$ cat src/rtl/enemy_hit_tracker.sv
// ---------------------------------------------------------------------------
// enemy_hit_tracker
//   Runs the player's single upward bullet against the enemy formation.
//   It keeps a per-enemy alive bitmap, detects bullet/enemy collisions on game
//   ticks, clears enemies that are hit, and keeps a saturating kill score.
//
//   Optional feature macro: SCORE_BCD_EN
//     defined   -> score is two BCD digits ([7:4] tens, [3:0] units) and
//                  saturates at 8'h99
//     undefined -> score is binary and saturates at 255
//
// Ports
//   clk          in   system clock
//   reset        in   asynchronous reset, active low
//   tick         in   one-cycle game-step strobe
//   fire         in   launch request, sampled every clk
//   shooterX     in   player X, captured at launch
//   enemyX/Y     in   formation origin (top-left of cell row0/col0)
//   endgame      in   freezes all state while high
//   bulletX/Y    out  bullet position
//   bulletActive out  bullet in flight
//   aliveMask    out  bit (r*COLS+c) set = enemy r,c alive
//   hitPulse     out  one-cycle strobe on a kill
//   score        out  kill count
//   allDead      out  registered aliveMask==0
// ---------------------------------------------------------------------------
module enemy_hit_tracker #(
    parameter int COLS         = 4,
    parameter int ROWS         = 2,
    parameter int CELL_LOG2    = 5,
    parameter int SPRITE_W     = 24,
    parameter int SPRITE_H     = 24,
    parameter int BULLET_Y0    = 440,
    parameter int BULLET_SPEED = 8
) (
    input  logic                 clk,
    input  logic                 reset,
    input  logic                 tick,
    input  logic                 fire,
    input  logic [9:0]           shooterX,
    input  logic [9:0]           enemyX,
    input  logic [9:0]           enemyY,
    input  logic                 endgame,
    output logic [9:0]           bulletX,
    output logic [9:0]           bulletY,
    output logic                 bulletActive,
    output logic [ROWS*COLS-1:0] aliveMask,
    output logic                 hitPulse,
    output logic [7:0]           score,
    output logic                 allDead
);

    localparam int N    = ROWS * COLS;
    localparam int IDXW = 10 - CELL_LOG2;

    localparam logic [9:0]           Y0    = BULLET_Y0[9:0];
    localparam logic [9:0]           SPEED = BULLET_SPEED[9:0];
    localparam logic [CELL_LOG2-1:0] SPR_W = SPRITE_W[CELL_LOG2-1:0];
    localparam logic [CELL_LOG2-1:0] SPR_H = SPRITE_H[CELL_LOG2-1:0];

    typedef enum logic {IDLE, FLY} state_t;

    state_t         state_q, state_d;
    logic [9:0]     bx_q, bx_d, by_q, by_d;
    logic [N-1:0]   alive_q, alive_d;
    logic           hit_q, hit_d;
    logic [7:0]     score_q, score_d;
    logic           dead_q, dead_d;

    // Collision detect on the registered bullet against the live formation.
    logic [9:0]      dx, dy;
    logic [IDXW-1:0] col, row;
    logic            in_front, in_sprite;
    logic [N-1:0]    cell_hit;
    logic            hit;

    assign dx        = bx_q - enemyX;
    assign dy        = by_q - enemyY;
    assign col       = dx[9:CELL_LOG2];
    assign row       = dy[9:CELL_LOG2];
    // Subtractions only mean something when the bullet is right/below origin.
    assign in_front  = (bx_q >= enemyX) && (by_q >= enemyY);
    // Gaps between sprites inside a cell are not hittable.
    assign in_sprite = (dx[CELL_LOG2-1:0] < SPR_W) && (dy[CELL_LOG2-1:0] < SPR_H);

    // One-hot over cells; dead cells never match so the bullet flies through.
    always_comb begin
        cell_hit = '0;
        for (int r = 0; r < ROWS; r++) begin
            for (int c = 0; c < COLS; c++) begin
                cell_hit[r*COLS+c] = in_front && in_sprite &&
                                     (row == IDXW'(r)) && (col == IDXW'(c)) &&
                                     alive_q[r*COLS+c];
            end
        end
    end

    assign hit = |cell_hit;

    // Saturating score increment.
    function automatic logic [7:0] score_inc(input logic [7:0] s);
`ifdef SCORE_BCD_EN
        if (s == 8'h99)          return s;
        else if (s[3:0] == 4'd9) return {s[7:4] + 4'd1, 4'd0};
        else                     return {s[7:4], s[3:0] + 4'd1};
`else
        if (s == 8'hFF)          return s;
        else                     return s + 8'd1;
`endif
    endfunction

    always_comb begin
        state_d = state_q;
        bx_d    = bx_q;
        by_d    = by_q;
        alive_d = alive_q;
        score_d = score_q;
        hit_d   = 1'b0;
        if (!endgame) begin
            case (state_q)
                IDLE: begin
                    // A tick in the launch cycle does not move the new bullet.
                    if (fire && !dead_q) begin
                        bx_d    = shooterX;
                        by_d    = Y0;
                        state_d = FLY;
                    end
                end
                FLY: begin
                    if (tick) begin
                        if (hit) begin
                            alive_d = alive_q & ~cell_hit;
                            hit_d   = 1'b1;
                            score_d = score_inc(score_q);
                            state_d = IDLE;
                        end else if (by_q < SPEED) begin
                            state_d = IDLE;
                        end else begin
                            by_d = by_q - SPEED;
                        end
                    end
                end
                default: state_d = IDLE;
            endcase
        end
        dead_d = ~|alive_d;
    end

    always_ff @(posedge clk or negedge reset) begin
        if (!reset) begin
            state_q <= IDLE;
            bx_q    <= '0;
            by_q    <= '0;
            alive_q <= '1;
            hit_q   <= 1'b0;
            score_q <= '0;
            dead_q  <= 1'b0;
        end else begin
            state_q <= state_d;
            bx_q    <= bx_d;
            by_q    <= by_d;
            alive_q <= alive_d;
            hit_q   <= hit_d;
            score_q <= score_d;
            dead_q  <= dead_d;
        end
    end

    assign bulletX      = bx_q;
    assign bulletY      = by_q;
    assign bulletActive = (state_q == FLY);
    assign aliveMask    = alive_q;
    assign hitPulse     = hit_q && !endgame;
    assign score        = score_q;
    assign allDead      = dead_q;

endmodule
$ cat config.mk
export PLATFORM = asap7
export DESIGN_NAME = enemy_hit_tracker
export DESIGN_NICKNAME = d
export VERILOG_FILES = /design/src/rtl/enemy_hit_tracker.sv
export SDC_FILE = /design/constraint.sdc
export NUM_CORES = 1
export LEC_CHECK = 0
export ABC_AREA = 1
export BUFFER_PORTS_ARGS = -buffer_cell BUFx3_ASAP7_75t_R
export CAP_MARGIN = 20
export CORE_MARGIN = 2
export CORE_UTILIZATION = 50
export CORNER = BC
export DETAILED_ROUTE_END_ITERATION = 8
export PLACE_DENSITY = 0.76
export RECOVER_POWER = 100
export SKIP_CTS_REPAIR_TIMING = 1
export SYNTH_ARGS = -nofsm -noshare
export SYNTH_HDL_FRONTEND = slang
export SYNTH_SLANG_ARGS = --single-unit
$ cat constraint.sdc
# times in ps, capacitances in fF
create_clock -name clk -period 416 [get_ports clk]
set_input_delay 62.4 -clock clk [delete_from_list [all_inputs] [get_ports clk]]
set_output_delay 62.4 -clock clk [all_outputs]
set_load 2 [all_outputs]
# Word-level counts from Yosys, hierarchy flattened
# Cells that the tools add are included.
[totals]
ff_bits = 39
in_bits = 35
output_inout_bits = 39
wordCells = 81
[op_classes]
n_addsub = 4
magnitude_cmp = 5
eq_ne = 9
n_mux = 18
n_bitwise = 5
reduce_logical = 33
[ops]
columns = ["op", "n"]
rows = [
  ["$mux 10", 4],
  ["$mux 8", 4],
  ["$logic_and 1x1->1", 23],
  ["$ge 10x10->1", 2],
  ["$pmux 10 s2", 1],
  ["$sub 10x10->10", 2],
  ["$reduce_or 8->1", 2],
  ["$eq 5x1->1 const B", 2],
  ["$eq 5x2->1 const B", 2],
  ["$logic_not 5->1", 2],
  ["$lt 10x4->1 const B", 1],
  ["$lt 5x5->1 const B", 2],
  ["$reduce_and 5->1", 2],
  ["$sub 10x4->10 const B", 1],
  ["$add 8x1->8 const B", 1],
  ["$and 8x8->8", 1],
  ["$eq 8x8->1 const B", 1],
  ["$mux 1", 8],
  ["$ne 2x2->1 const B", 4],
  ["$not 8->8", 1],
  ["$logic_not 1->1", 3],
  ["$not 1->1", 3],
  ["$reduce_and 3->1", 1],
  ["$pmux 1 s2", 1],
]

# Depth between registers and ports, before layout
# Gate-level depths: netlist (run 1).
[logic_depth]
ltp_word = 15
mapped_depth = 19
mapped_depth_nobuf = 18

# Worst setup path after synthesis (run 1)
# OpenSTA, ideal clock, no wires.
[synth_timing]
kind = "input port to flip-flop"
startpoint = "in enemyX[5]"
endpoint = "reg by_q[3] (netlist: bulletY[3])"
setup_time_ps = 15.1
arrival_ps = 329.7
required_ps = 400.9
slack_ps = 71.2
stages = 15
n_path_buf = 0
cell_sequence = "XNOR2x1 > NOR2x1 > AOI21x1 > OAI21x1 > XOR2x2 > NOR2x1 > NAND3x2 > NOR2x1 > NAND2x1 > NAND2x1 > NOR2x2 > AOI21x1 > NOR2x2 > OAI21x1 > NAND2x1"
[synth_between]
elab_chain_cells = 9
word_cells_on_any_way = 29
cone_classes = "1 x add/sub; 1 x order compare; 4 x eq/ne; 23 x reduce/logical"
[synth_rtl]
columns = ["item", "line", "source"]
rows = [
  ["start, declared", "41", "input logic [9:0] enemyX,"],
  ["branches (longest 6 deep; another with $sub 10x10->10)", "n/a", ""],
  ["$reduce_or 8->1 (*)", "98", "assign hit = |cell_hit;"],
  ["$ne 2x2->1 (no line) (*)", "n/a", ""],
  ["$reduce_and 5->1 (no line) (*)", "n/a", ""],
  ["end signal, assigned", "161", "by_q <= by_d;"],
  ["end, declared", "64", "logic [9:0] bx_q, bx_d, by_q, by_d;"],
]
# Every way passes the cells marked *.
# A chain may end at the register's enable or synchronous reset.

# Final worst setup path (run 1)
[layout_timing]
startpoint = "reg by_q[3] (netlist: bulletY[3])"
endpoint = "reg score_q[6] (netlist: score[6])"
[layout_between]
elab_chain_cells = 9
word_cells_on_any_way = 28
cone_classes = "1 x add/sub; 2 x order compare; 1 x eq/ne; 24 x reduce/logical"
[layout_rtl]
columns = ["item", "line", "source"]
rows = [
  ["$sub 10x10->10", "78", "assign dy = by_q - enemyY;"],
  ["$lt 5x5->1", "84", "assign in_sprite = (dx[CELL_LOG2-1:0] < SPR_W) && (dy[CELL_LOG2-1:0] < SPR_H);"],
  ["$logic_and 1x1->1", "84", ""],
  ["$logic_and 1x1->1 (2 in a row)", "91", "cell_hit[r*COLS+c] = in_front && in_sprite &&"],
  ["$logic_and 1x1->1 (2 in a row)", "92", "(row == IDXW'(r)) && (col == IDXW'(c)) &&"],
  ["$reduce_or 8->1 (*)", "98", ""],
  ["$reduce_and 5->1 (no line) (*)", "n/a", ""],
  ["end signal, assigned", "164", "score_q <= score_d;"],
  ["end, declared", "67", "logic [7:0] score_q, score_d;"],
]
# Mark *: on every way between the ends. The rest lies on a longest branch, timed or not.

==> results.json, run 1 <==
{
  "yosys-top-cells-area": "DFFASRHQNx1 (25%), XOR2x2 (9.6%), NOR2x1 (9.3%)",
  "power_frac_comb_pct": 71.8,
  "clk_pin_slew_ps": 26,
  "setup_slack_ps": 37.0,
  "ios": 74,
  "syn_area_sq_um": 55.4,
  "p_sw_share_pct": 50.1,
  "ys_types": 33,
  "stdcell_count": 629,
  "grt_max_degree": 37,
  "maxSlewViolCount": 0,
  "fin_crit_sh_pct": 91.1,
  "io_buffers": 70,
  "status": "finished, final reports clean",
  "drive_gt1_share_pct": 28.2,
  "switchingPower_uw": 513,
  "p_int_uw": 511,
  "grt_pass1_vias": 3689,
  "remaining_drc_errors": 0,
  "dp_slack_ps": 51.5,
  "area_growth_syn_to_layout_pct": 15.9,
  "ys_ff_latch": 36,
  "vias_per_cell": 6.12,
  "drtAntennaViolNets": 0,
  "dpl.cell_count": 621,
  "rsz0062_at_grt": "no",
  "final_hold_viol_count": 0,
  "leakagePower_nw": 38.1,
  "grt_use_total_pct": 6.36,
  "tns_ps": 0,
  "crit_type": "reg2reg",
  "die_x_microns": 14.5,
  "numCtsBuffers": 5,
  "synth_top_area_share_pct": 24.7,
  "layout.nets": 587,
  "die-area_sq_um": 211,
  "end_kind": "flop",
  "syn_avg_cell_area_sq_um": 0.123,
  "first_pass_iters": 2,
  "yosysTopAreaCell": "DFFASRHQNx1",
  "grt_pass1_wl_microns": 1780,
  "clock.fmax_mhz": 2640,
  "fp.dieH_microns": 14.5,
  "ys.flop_type": "DFFASRHQNx1",
  "maxCapViolCount": 0,
  "path_cells": "NOR2x1 -> AOI21x1 -> OAI21x1 -> XOR2x1 -> INVx2 -> NOR2x1 -> NAND2x1 -> NOR2x1 -> NAND2x1 -> NOR2x2 -> NAND2x1 -> NAND2x1 -> NOR2x2 -> AOI21x1 -> BUFx3 -> NAND2x1 -> OAI21x1 -> NAND2x1",
  "drt_iter0_markers": 59,
  "via_count": 3847,
  "drt-total-wl_microns": 1090,
  "relSlewSlack_pct": 58.0,
  "grt-ovfl-total": 0,
  "synthArstFlopShare_pct": 100,
  "place_congestion": 0.577,
  "max_stage_delay_ps": 69,
  "cts_root_buf": "BUFx2",
  "slowest_stage": "DFFASRHQNx1",
  "cp_max_fo": 7,
  "clk_latency_ps": 40,
  "cts_tree": "built",
  "start_kind": "flop",
  "seq_power_share_pct": 19.9,
  "fin_skew_ps": 3.67,
  "min_path_type": "in2reg",
  "ys_warn_count": 1,
  "cts_num_sinks": 36,
  "ir_worst_vdd_mv": 5.87,
  "final_common_cell": "INVx1",
  "clock_tree.buffer_depth": 2,
  "pwr-share-clk_pct": 8.2,
  "ctsHtreeMaxLevel": 2,
  "fp.coreArea_sq_um": 107,
  "rows": 38,
  "start_util_pct": 51.8,
  "synthCells": 451,
  "tightest_slew_ps": 134,
  "fillCellCount": 621,
  "critPathArrivalTime_ps": 407,
  "dp_hpwl_microns": 946,
  "p_per_area_nw_per_um2": 16000,
  "wl_per_cell_microns": 1.73,
  "worst_path_most_repeated_cell": "NAND2x1",
  "period_needed_ps": 379,
  "mostFrequentLayoutCells": "INVx1 (73), NAND2x1 (60), NOR2x1 (59)",
  "ys_seq_area_share_pct": 24.7,
  "final_core_util_pct": 60.0,
  "finalSetupViolCount": 0,
  "diodes": 0,
  "crit_required_ps": 444
}
power by group through the flow:
stage | logic [mW] | clock network [mW] | registers [mW]
2_1_floorplan | 0.699 | 0 | 0.177
3_3_place_gp | 0.746 | 0 | 0.207
3_5_place_dp | 0.752 | 0 | 0.209
4_1_cts | 0.754 | 0.0854 | 0.205
5_1_grt | 0.769 | 0.0905 | 0.208
6_report | 0.736 | 0.0844 | 0.204
worst max-delay path, delay by kind of cell (launching register included):
family | cells | cell delay (ps)
AOI/OAI and AO/OA | 4 | 57
xor gates and xnor gates | 1 | 25
buffers and inverters | 2 | 35
DFF | 1 | 69
and+or+nand+nor | 11 | 174
final timing paths:
kind | start | to | slack, ps | depth (start not counted)
setup / recovery | bulletY[3] | score[6] | 37 | 18
hold / removal | endgame | bulletActive | 30 | 2
hold reg to reg | score[4] | score[4] | 41 | 1
min in group asynchronous | reset | bulletY[5] | 42 | 1
setup reg to reg | bulletY[3] | score[6] | 37 | 18
max in group asynchronous | reset | aliveMask[0] | 318 | 1
per-layer routing:
metal	vias up	wire, microns	track usage, %
M1	1542	-	-
M2	2068	406	13.8
M3	178	525	12.4
M4	59	91	2.16
M5	0	67	2.72
M6	0	0	0
M7	-	0	0
through the flow:
step / instance area [sq um] / hold WS [ps] / total power [mW]
after global placement: 64.1 / 39.2 / 0.953
after global routing: 64.2 / 25.2 / 1.07
after detailed placement: 64.1 / 40.4 / 0.961
final: 64.2 / 29.7 / 1.02
after CTS: 64.8 / 28.0 / 1.04
after floorplan: 57.0 / 36.6 / 0.877
cell type report:
type                            instances  area [sq um]  share of cell area (%)
Multi-Input combinational cell        324          36.8                    57.4
Sequential cell                        36          13.6                    21.3
Timing Repair Buffer                   71          5.70                    8.88
Inverter                               75          3.31                    5.16
Tap cell                               76          2.22                    3.45
Tie cell                               39          1.71                    2.66
Clock buffer                            6         0.598                   0.931
Clock inverter                          2         0.160                   0.250
kinds of logic (layout without fill, tap and decap cells):
kind of cell | Yosys count | after routing | synth area share [%]
AND/OR/NAND/NOR | 188 | 188 | 35.0
buffers and inverters | 89 | 154 | 8.43
AO/OA/AOI/OAI | 85 | 85 | 16.9
XOR/XNOR | 49 | 49 | 14.4
flip-flops | 36 | 36 | 24.7
adder cells (fa/ha/maj) | 2 | 2 | 0.474
other | 2 | 39 | 0.158
cells in the mapped netlist (4+ instances only):
library cell and count:
AND2x2 14, AND3x1 18, AO21x1 19, AOI21x1 34, BUFx2 7, DFFASRHQNx1 36
INVx1 71, INVx2 4, NAND2x1 58, NAND2x2 5, NAND3x1 5, NOR2x1 59
NOR2x2 7, NOR3x1 13, OAI21x1 29, XNOR2x2 8, XOR2x1 5, XOR2x2 33
sequential cells by signal, summed over array words and instances, names as in the netlist:
signal        count
bulletX          10
aliveMask         8
score             8
bulletY           7
allDead           1
bulletActive      1
hit_q             1
Power figures use the tool's default switching activity.
==> run 2, diff against run 1 <==
Settings changed: CORE_UTILIZATION 50 to 28, PLACE_DENSITY 0.76 to 0.49.
==> run 2 against run 1 <==
Compared with the run above:
- fmax rose by 0.70%
- highest routed layer unchanged
- utilization is 26 points lower
- flip-flop and latch count did not move
- worst setup slack gained 2.6 ps
- count of clock-buffer cells in the layout increased by 2
- sequential power is essentially flat
- critical path type unchanged
==> results.json, run 2 (same netlist as run 1, synthesis figures left out) <==
{
  "dp_hpwl_microns": 1030,
  "ios": 74,
  "dp_slack_ps": 32.1,
  "io_buffers": 70,
  "wl_per_cell_microns": 1.85,
  "wl_m4_microns": 75,
  "relSlewSlack_pct": 57.1,
  "fp.coreArea_sq_um": 193,
  "mostFrequentLayoutCells": "INVx1 (74), NAND2x1 (59), NOR2x1 (59)",
  "crit_end": "bulletY[8]",
  "crit_required_ps": 444,
  "critPathArrivalTime_ps": 404,
  "maxCapViolCount": 0,
  "layout.nets": 587,
  "remaining_drc_errors": 0,
  "cts_num_sinks": 36,
  "min_path_type": "in2reg",
  "leakagePower_nw": 38.2,
  "period_needed_ps": 376,
  "via_count": 3885,
  "worst-r2r-cell-count": 17,
  "drt_iter0_markers": 47,
  "rr_endpoint": "bulletY[8]",
  "fp.dieH_microns": 18.1,
  "largest_reg_flops": 10,
  "wl_m2_microns": 479,
  "stdcell_area_sq_um": 65.1,
  "drtAntennaViolNets": 0,
  "cp_max_fo": 8,
  "crit_type": "reg2reg",
  "clk_pin_slew_ps": 16,
  "grt_pass1_wl_microns": 1940,
  "hold_path_depth": 2,
  "start_util_pct": 28.7,
  "stdcell_count": 655,
  "maxSlewViolCount": 0,
  "final_hold_viol_count": 0,
  "wl_m3_microns": 597,
  "fin_skew_ps": 2.54,
  "r2r_slack_ps": 40,
  "dpl.cell_count": 647,
  "grt-ovfl-total": 0,
  "tightest_slew_ps": 137,
  "startpoint": "bulletY[4]",
  "drive_gt1_share_pct": 28.2,
  "power_mw": 1.03,
  "cts_tree": "built",
  "fin_crit_sh_pct": 90.5,
  "final_common_cell": "INVx1",
  "setup_slack_ps": 39.6,
  "reg2reg_from": "bulletY[4]",
  "ctsHtreeMaxLevel": 2,
  "p_per_area_nw_per_um2": 15900,
  "ir_worst_vdd_mv": 3.27,
  "clock.fmax_mhz": 2660,
  "drt-total-wl_microns": 1220,
  "tns_ps": 0,
  "rows": 51,
  "grt_use_total_pct": 4.63,
  "start_kind": "flop",
  "area_growth_syn_to_layout_pct": 17.5,
  "end_kind": "flop",
  "numCtsBuffers": 5,
  "clk_latency_ps": 42,
  "finalSetupViolCount": 0,
  "rsz0062_at_grt": "no",
  "place_area_sq_um": 64.8,
  "clock_tree.buffer_depth": 2,
  "grt_pass1_vias": 3736,
  "first_pass_iters": 3,
  "cts_root_buf": "BUFx4",
  "die_x_microns": 18.1,
  "diodes": 0,
  "die-area_sq_um": 326,
  "status": "finished, final reports clean",
  "vias_per_cell": 5.93,
  "grt_max_degree": 37,
  "place_congestion": 0.565
}
==> run 2: cell types whose count changed in the layout (fill, tap and decap cells not counted), sizes merged <==
cell,delta
BUF,+2
INV,-2
==> run 2: area by class of cell <==
class | instances | area (sq um)
Sequential cell | 36 | 13.6
Tie cell | 39 | 1.71
Tap cell | 102 | 2.97
Multi-Input combinational cell | 324 | 36.9
Clock buffer | 8 | 0.831
Timing Repair Buffer | 71 | 5.70
Inverter | 75 | 3.30
Fill cell | 987 | 128
==> run 2: how the worst min path moves through the flow <==
stage                        end      from  slack, ps
floorplan           aliveMask[0]     reset         37
global placement        score[4]  score[4]         39
detailed placement      score[4]  score[4]         39
CTS                 bulletActive   endgame         29
global route        bulletActive   endgame         29
finish              bulletActive   endgame         32
==> run 2: routing by layer <==
metal | GRT usage (%) | vias up | share of wire (%)
M1 | - | 1540 | -
M2 | 10.0 | 2137 | 39
M3 | 9.37 | 150 | 49
M4 | 1.55 | 58 | 6.2
M5 | 1.56 | 0 | 5.1
M6 | 0 | 0 | 0
M7 | 0 | - | 0
==> run 2: per-stage QoR <==
| stage | hold slack [ps] | utilization (%) |
|---|---|---|
| after floorplan | 36.6 | - |
| after global placement | 39.2 | 33.7 |
| after detailed placement | 39.5 | 33.7 |
| after CTS | 29.1 | 34.1 |
| after global routing | 28.8 | 33.8 |
| final | 31.6 | 33.8 |
==> run 2: report_power, final <==
part,total (mW),internal [mW],switching (mW)
clock network,0.0890,0.0457,0.0433
registers,0.201,0.147,0.0539
logic,0.743,0.331,0.412
total,1.03,0.523,0.509
==> run 2: critical path: stages (launching register included) <==
cell and delay [ps]:
DFFASRHQNx1 63, XOR2x2 37, NAND2x1 13, OAI21x1 13
XOR2x1 24, INVx1 15, NOR2x1 12, NAND2x1 12
NOR2x1 12, NAND2x2 26, NOR2x2 14, NAND2x1 11
NAND2x1 11, NOR2x2 10, AOI21x1 26, NOR2x2 34
OAI21x1 14, NAND2x1 10
==> run 3, diff against run 2 <==
Settings changed: ABC_AREA 1 to 0, PLACE_DENSITY 0.49 to 0.5.
==> run 3 against run 2 <==
Compared with the run above:
- final cell count decreased by 15%
- utilization increased by 0.87 points
- critical path depth decreased by 7
- flip-flop and latch count unchanged
- non-clock buffer count unchanged
- first-iteration DRC count increased by 66%
- design area decreased by 13%
- sequential power increased by 2%
- die area decreased by 13%
- worst setup slack improved by 27 ps
- fmax increased by 7.9%
==> results.json, run 3 <==
{
  "via_count": 3561,
  "clock_tree.buffer_depth": 2,
  "netlist_top_cells_count": "INVx1 (48), DFFASRHQNx1 (36), AO21x1 (24)",
  "p_per_area_nw_per_um2": 15800,
  "area_growth_syn_to_layout_pct": 20.9,
  "ys_ff_latch": 36,
  "stdcell_area_sq_um": 56.3,
  "place_congestion": 0.540,
  "syn_avg_cell_area_sq_um": 0.130,
  "die_x_microns": 16.9,
  "cts_root_buf": "BUFx4",
  "ios": 74,
  "largest_reg_flops": 10,
  "syn_area_sq_um": 46.6,
  "fp.dieH_microns": 16.9,
  "start_util_pct": 28.7,
  "ctsHtreeMaxLevel": 2,
  "worst_hold_slack_ps": 36.7,
  "grt_max_degree": 37,
  "final_hold_viol_count": 0,
  "final_core_util_pct": 34.7,
  "fp.coreArea_sq_um": 162,
  "relSlewSlack_pct": 57.3,
  "ir_worst_vdd_mv": 3.03,
  "yosys-top-cells-area": "DFFASRHQNx1 (29%), XOR2x2 (4.8%), AO21x1 (4.5%)",
  "ys.flop_type": "DFFASRHQNx1",
  "fin_skew_ps": 2.06,
  "cts_tree": "built",
  "clk_pin_slew_ps": 17,
  "io_buffers": 70,
  "ys_seq_area_share_pct": 29.3,
  "synthAdderAreaFrac_pct": 1.97,
  "fillCellCount": 861,
  "numCtsBuffers": 5,
  "min_path_type": "in2async",
  "rows": 47,
  "wl_per_cell_microns": 1.98,
  "tightest_slew_ps": 137,
  "die-area_sq_um": 285,
  "yosysTopAreaCell": "DFFASRHQNx1",
  "drt_iter0_markers": 78,
  "ys_types": 41,
  "maxSlewViolCount": 0,
  "synth-simple-area-share_pct": 26.5,
  "drive_gt1_share_pct": 38.0,
  "clock.fmax_mhz": 2870,
  "finalSetupViolCount": 0,
  "rsz0062_at_grt": "no",
  "grt_pass1_vias": 3400,
  "dp_slack_ps": 50.1,
  "dp_hpwl_microns": 926,
  "ff_latch_area_sq_um": 13.6,
  "fin_crit_sh_pct": 83.9,
  "clk_latency_ps": 43,
  "power_uw": 888,
  "end_kind": "flop",
  "synth_comb_area_leader": "simple AND/OR/NAND/NOR gates",
  "status": "finished, final reports clean",
  "dpl.cell_count": 547,
  "cts_num_sinks": 36,
  "vias_per_cell": 6.42,
  "synthXorXnorAreaFrac_pct": 11.7,
  "synthCells": 357,
  "diodes": 0,
  "ys_warn_count": 1,
  "maxCapViolCount": 0,
  "synthArstFlopShare_pct": 100,
  "grt-ovfl-total": 0,
  "period_needed_ps": 349,
  "grt_use_total_pct": 4.72,
  "final_common_cell": "INVx1",
  "leakagePower_nw": 32.5,
  "cp_max_fo": 9,
  "stdcell_count": 555,
  "drtAntennaViolNets": 0,
  "synth_top_area_share_pct": 29.3,
  "synth_compound_area_share_pct": 23.8,
  "crit_type": "reg2reg",
  "remaining_drc_errors": 0,
  "synth.most_common_cell": "INVx1",
  "first_pass_iters": 4,
  "start_kind": "flop",
  "drt-total-wl_microns": 1100,
  "grt_pass1_wl_microns": 1730,
  "tns_ps": 0,
  "place_area_sq_um": 56.1,
  "crit_required_ps": 446,
  "critPathArrivalTime_ps": 379,
  "layout.nets": 495,
  "mostFrequentLayoutCells": "INVx1 (48), BUFx2 (38), DFFASRHQNx1 (36), TIEHIx1 (36), BUFx3 (34)",
  "setup_slack_ps": 67.0,
  "multi_input_area_sq_um": 29.6
}
==> run 3: cell types whose count changed in the layout (fill, tap and decap cells not counted), sizes merged, moves of 13 or more <==
| cell | previous run | this run |
|---|---|---|
| NOR3 | 14 | 1 |
| NAND2 | 63 | 14 |
| AOI21 | 34 | 14 |
| OR3 | 1 | 20 |
| INV | 75 | 49 |
| XOR2 | 38 | 14 |
| OA21 | 2 | 18 |
| OAI21 | 29 | 7 |
| NOR2 | 66 | 10 |
| OA211 | 0 | 13 |
==> run 3: critical path, cell delays in order (launching register included) <==
cell and delay (ps):
DFFASRHQNx1 59, XNOR2x1 25, AO211x2 22, AO21x1 21, AO21x1 38, AO21x1 24, OR5x1 37, OR5x1 40
AO31x2 26, OR4x1 32, XNOR2x1 10
==> run 3: path summary, 6_finish.rpt <==
kind,end,startpoint,depth (start not counted),slack [ps]
worst max register to register,score[2],bulletX[3],10,67
min in group clk,bulletX[5],shooterX[5],3,38
worst min register to register,score[7],score[7],1,42
worst max-delay path,score[2],bulletX[3],10,67
worst min-delay path,bulletY[4],reset,1,37
max in group asynchronous,aliveMask[7],reset,1,318
==> run 3: final cells by class <==
class,count,share of cell area [%]
clock buffer,7,1.35
clock inverter,1,0.155
inverter,48,3.73
multi-input combinational,259,52.5
sequential,36,24.2
tap,94,4.87
tie,39,3.03
timing repair buffer,71,10.1
==> run 3: per-layer routing <==
metal | GRT usage [%] | wire (microns)
M2 | 10.1 | 442
M3 | 8.92 | 491
M4 | 2.97 | 138
M5 | 1.17 | 27
M6 | 0 | 0
M7 | 0 | 0
==> run 3: report_power, final <==
group,switching [mW],internal [mW],leakage [nW]
Combinational,0.283,0.309,27.8
Clock,0.0478,0.0441,0.641
Sequential,0.0566,0.148,4.12
==> run 3: logic make-up (layout without fill, tap and decap cells) <==
family,count (synthesis),in the layout
adder cells (fa/ha/maj),7,7
other,2,39
AO/OA/AOI/OAI,94,94
AND/OR/NAND/NOR,125,125
XOR/XNOR,33,33
flip-flops,36,36
buffers and inverters,60,127
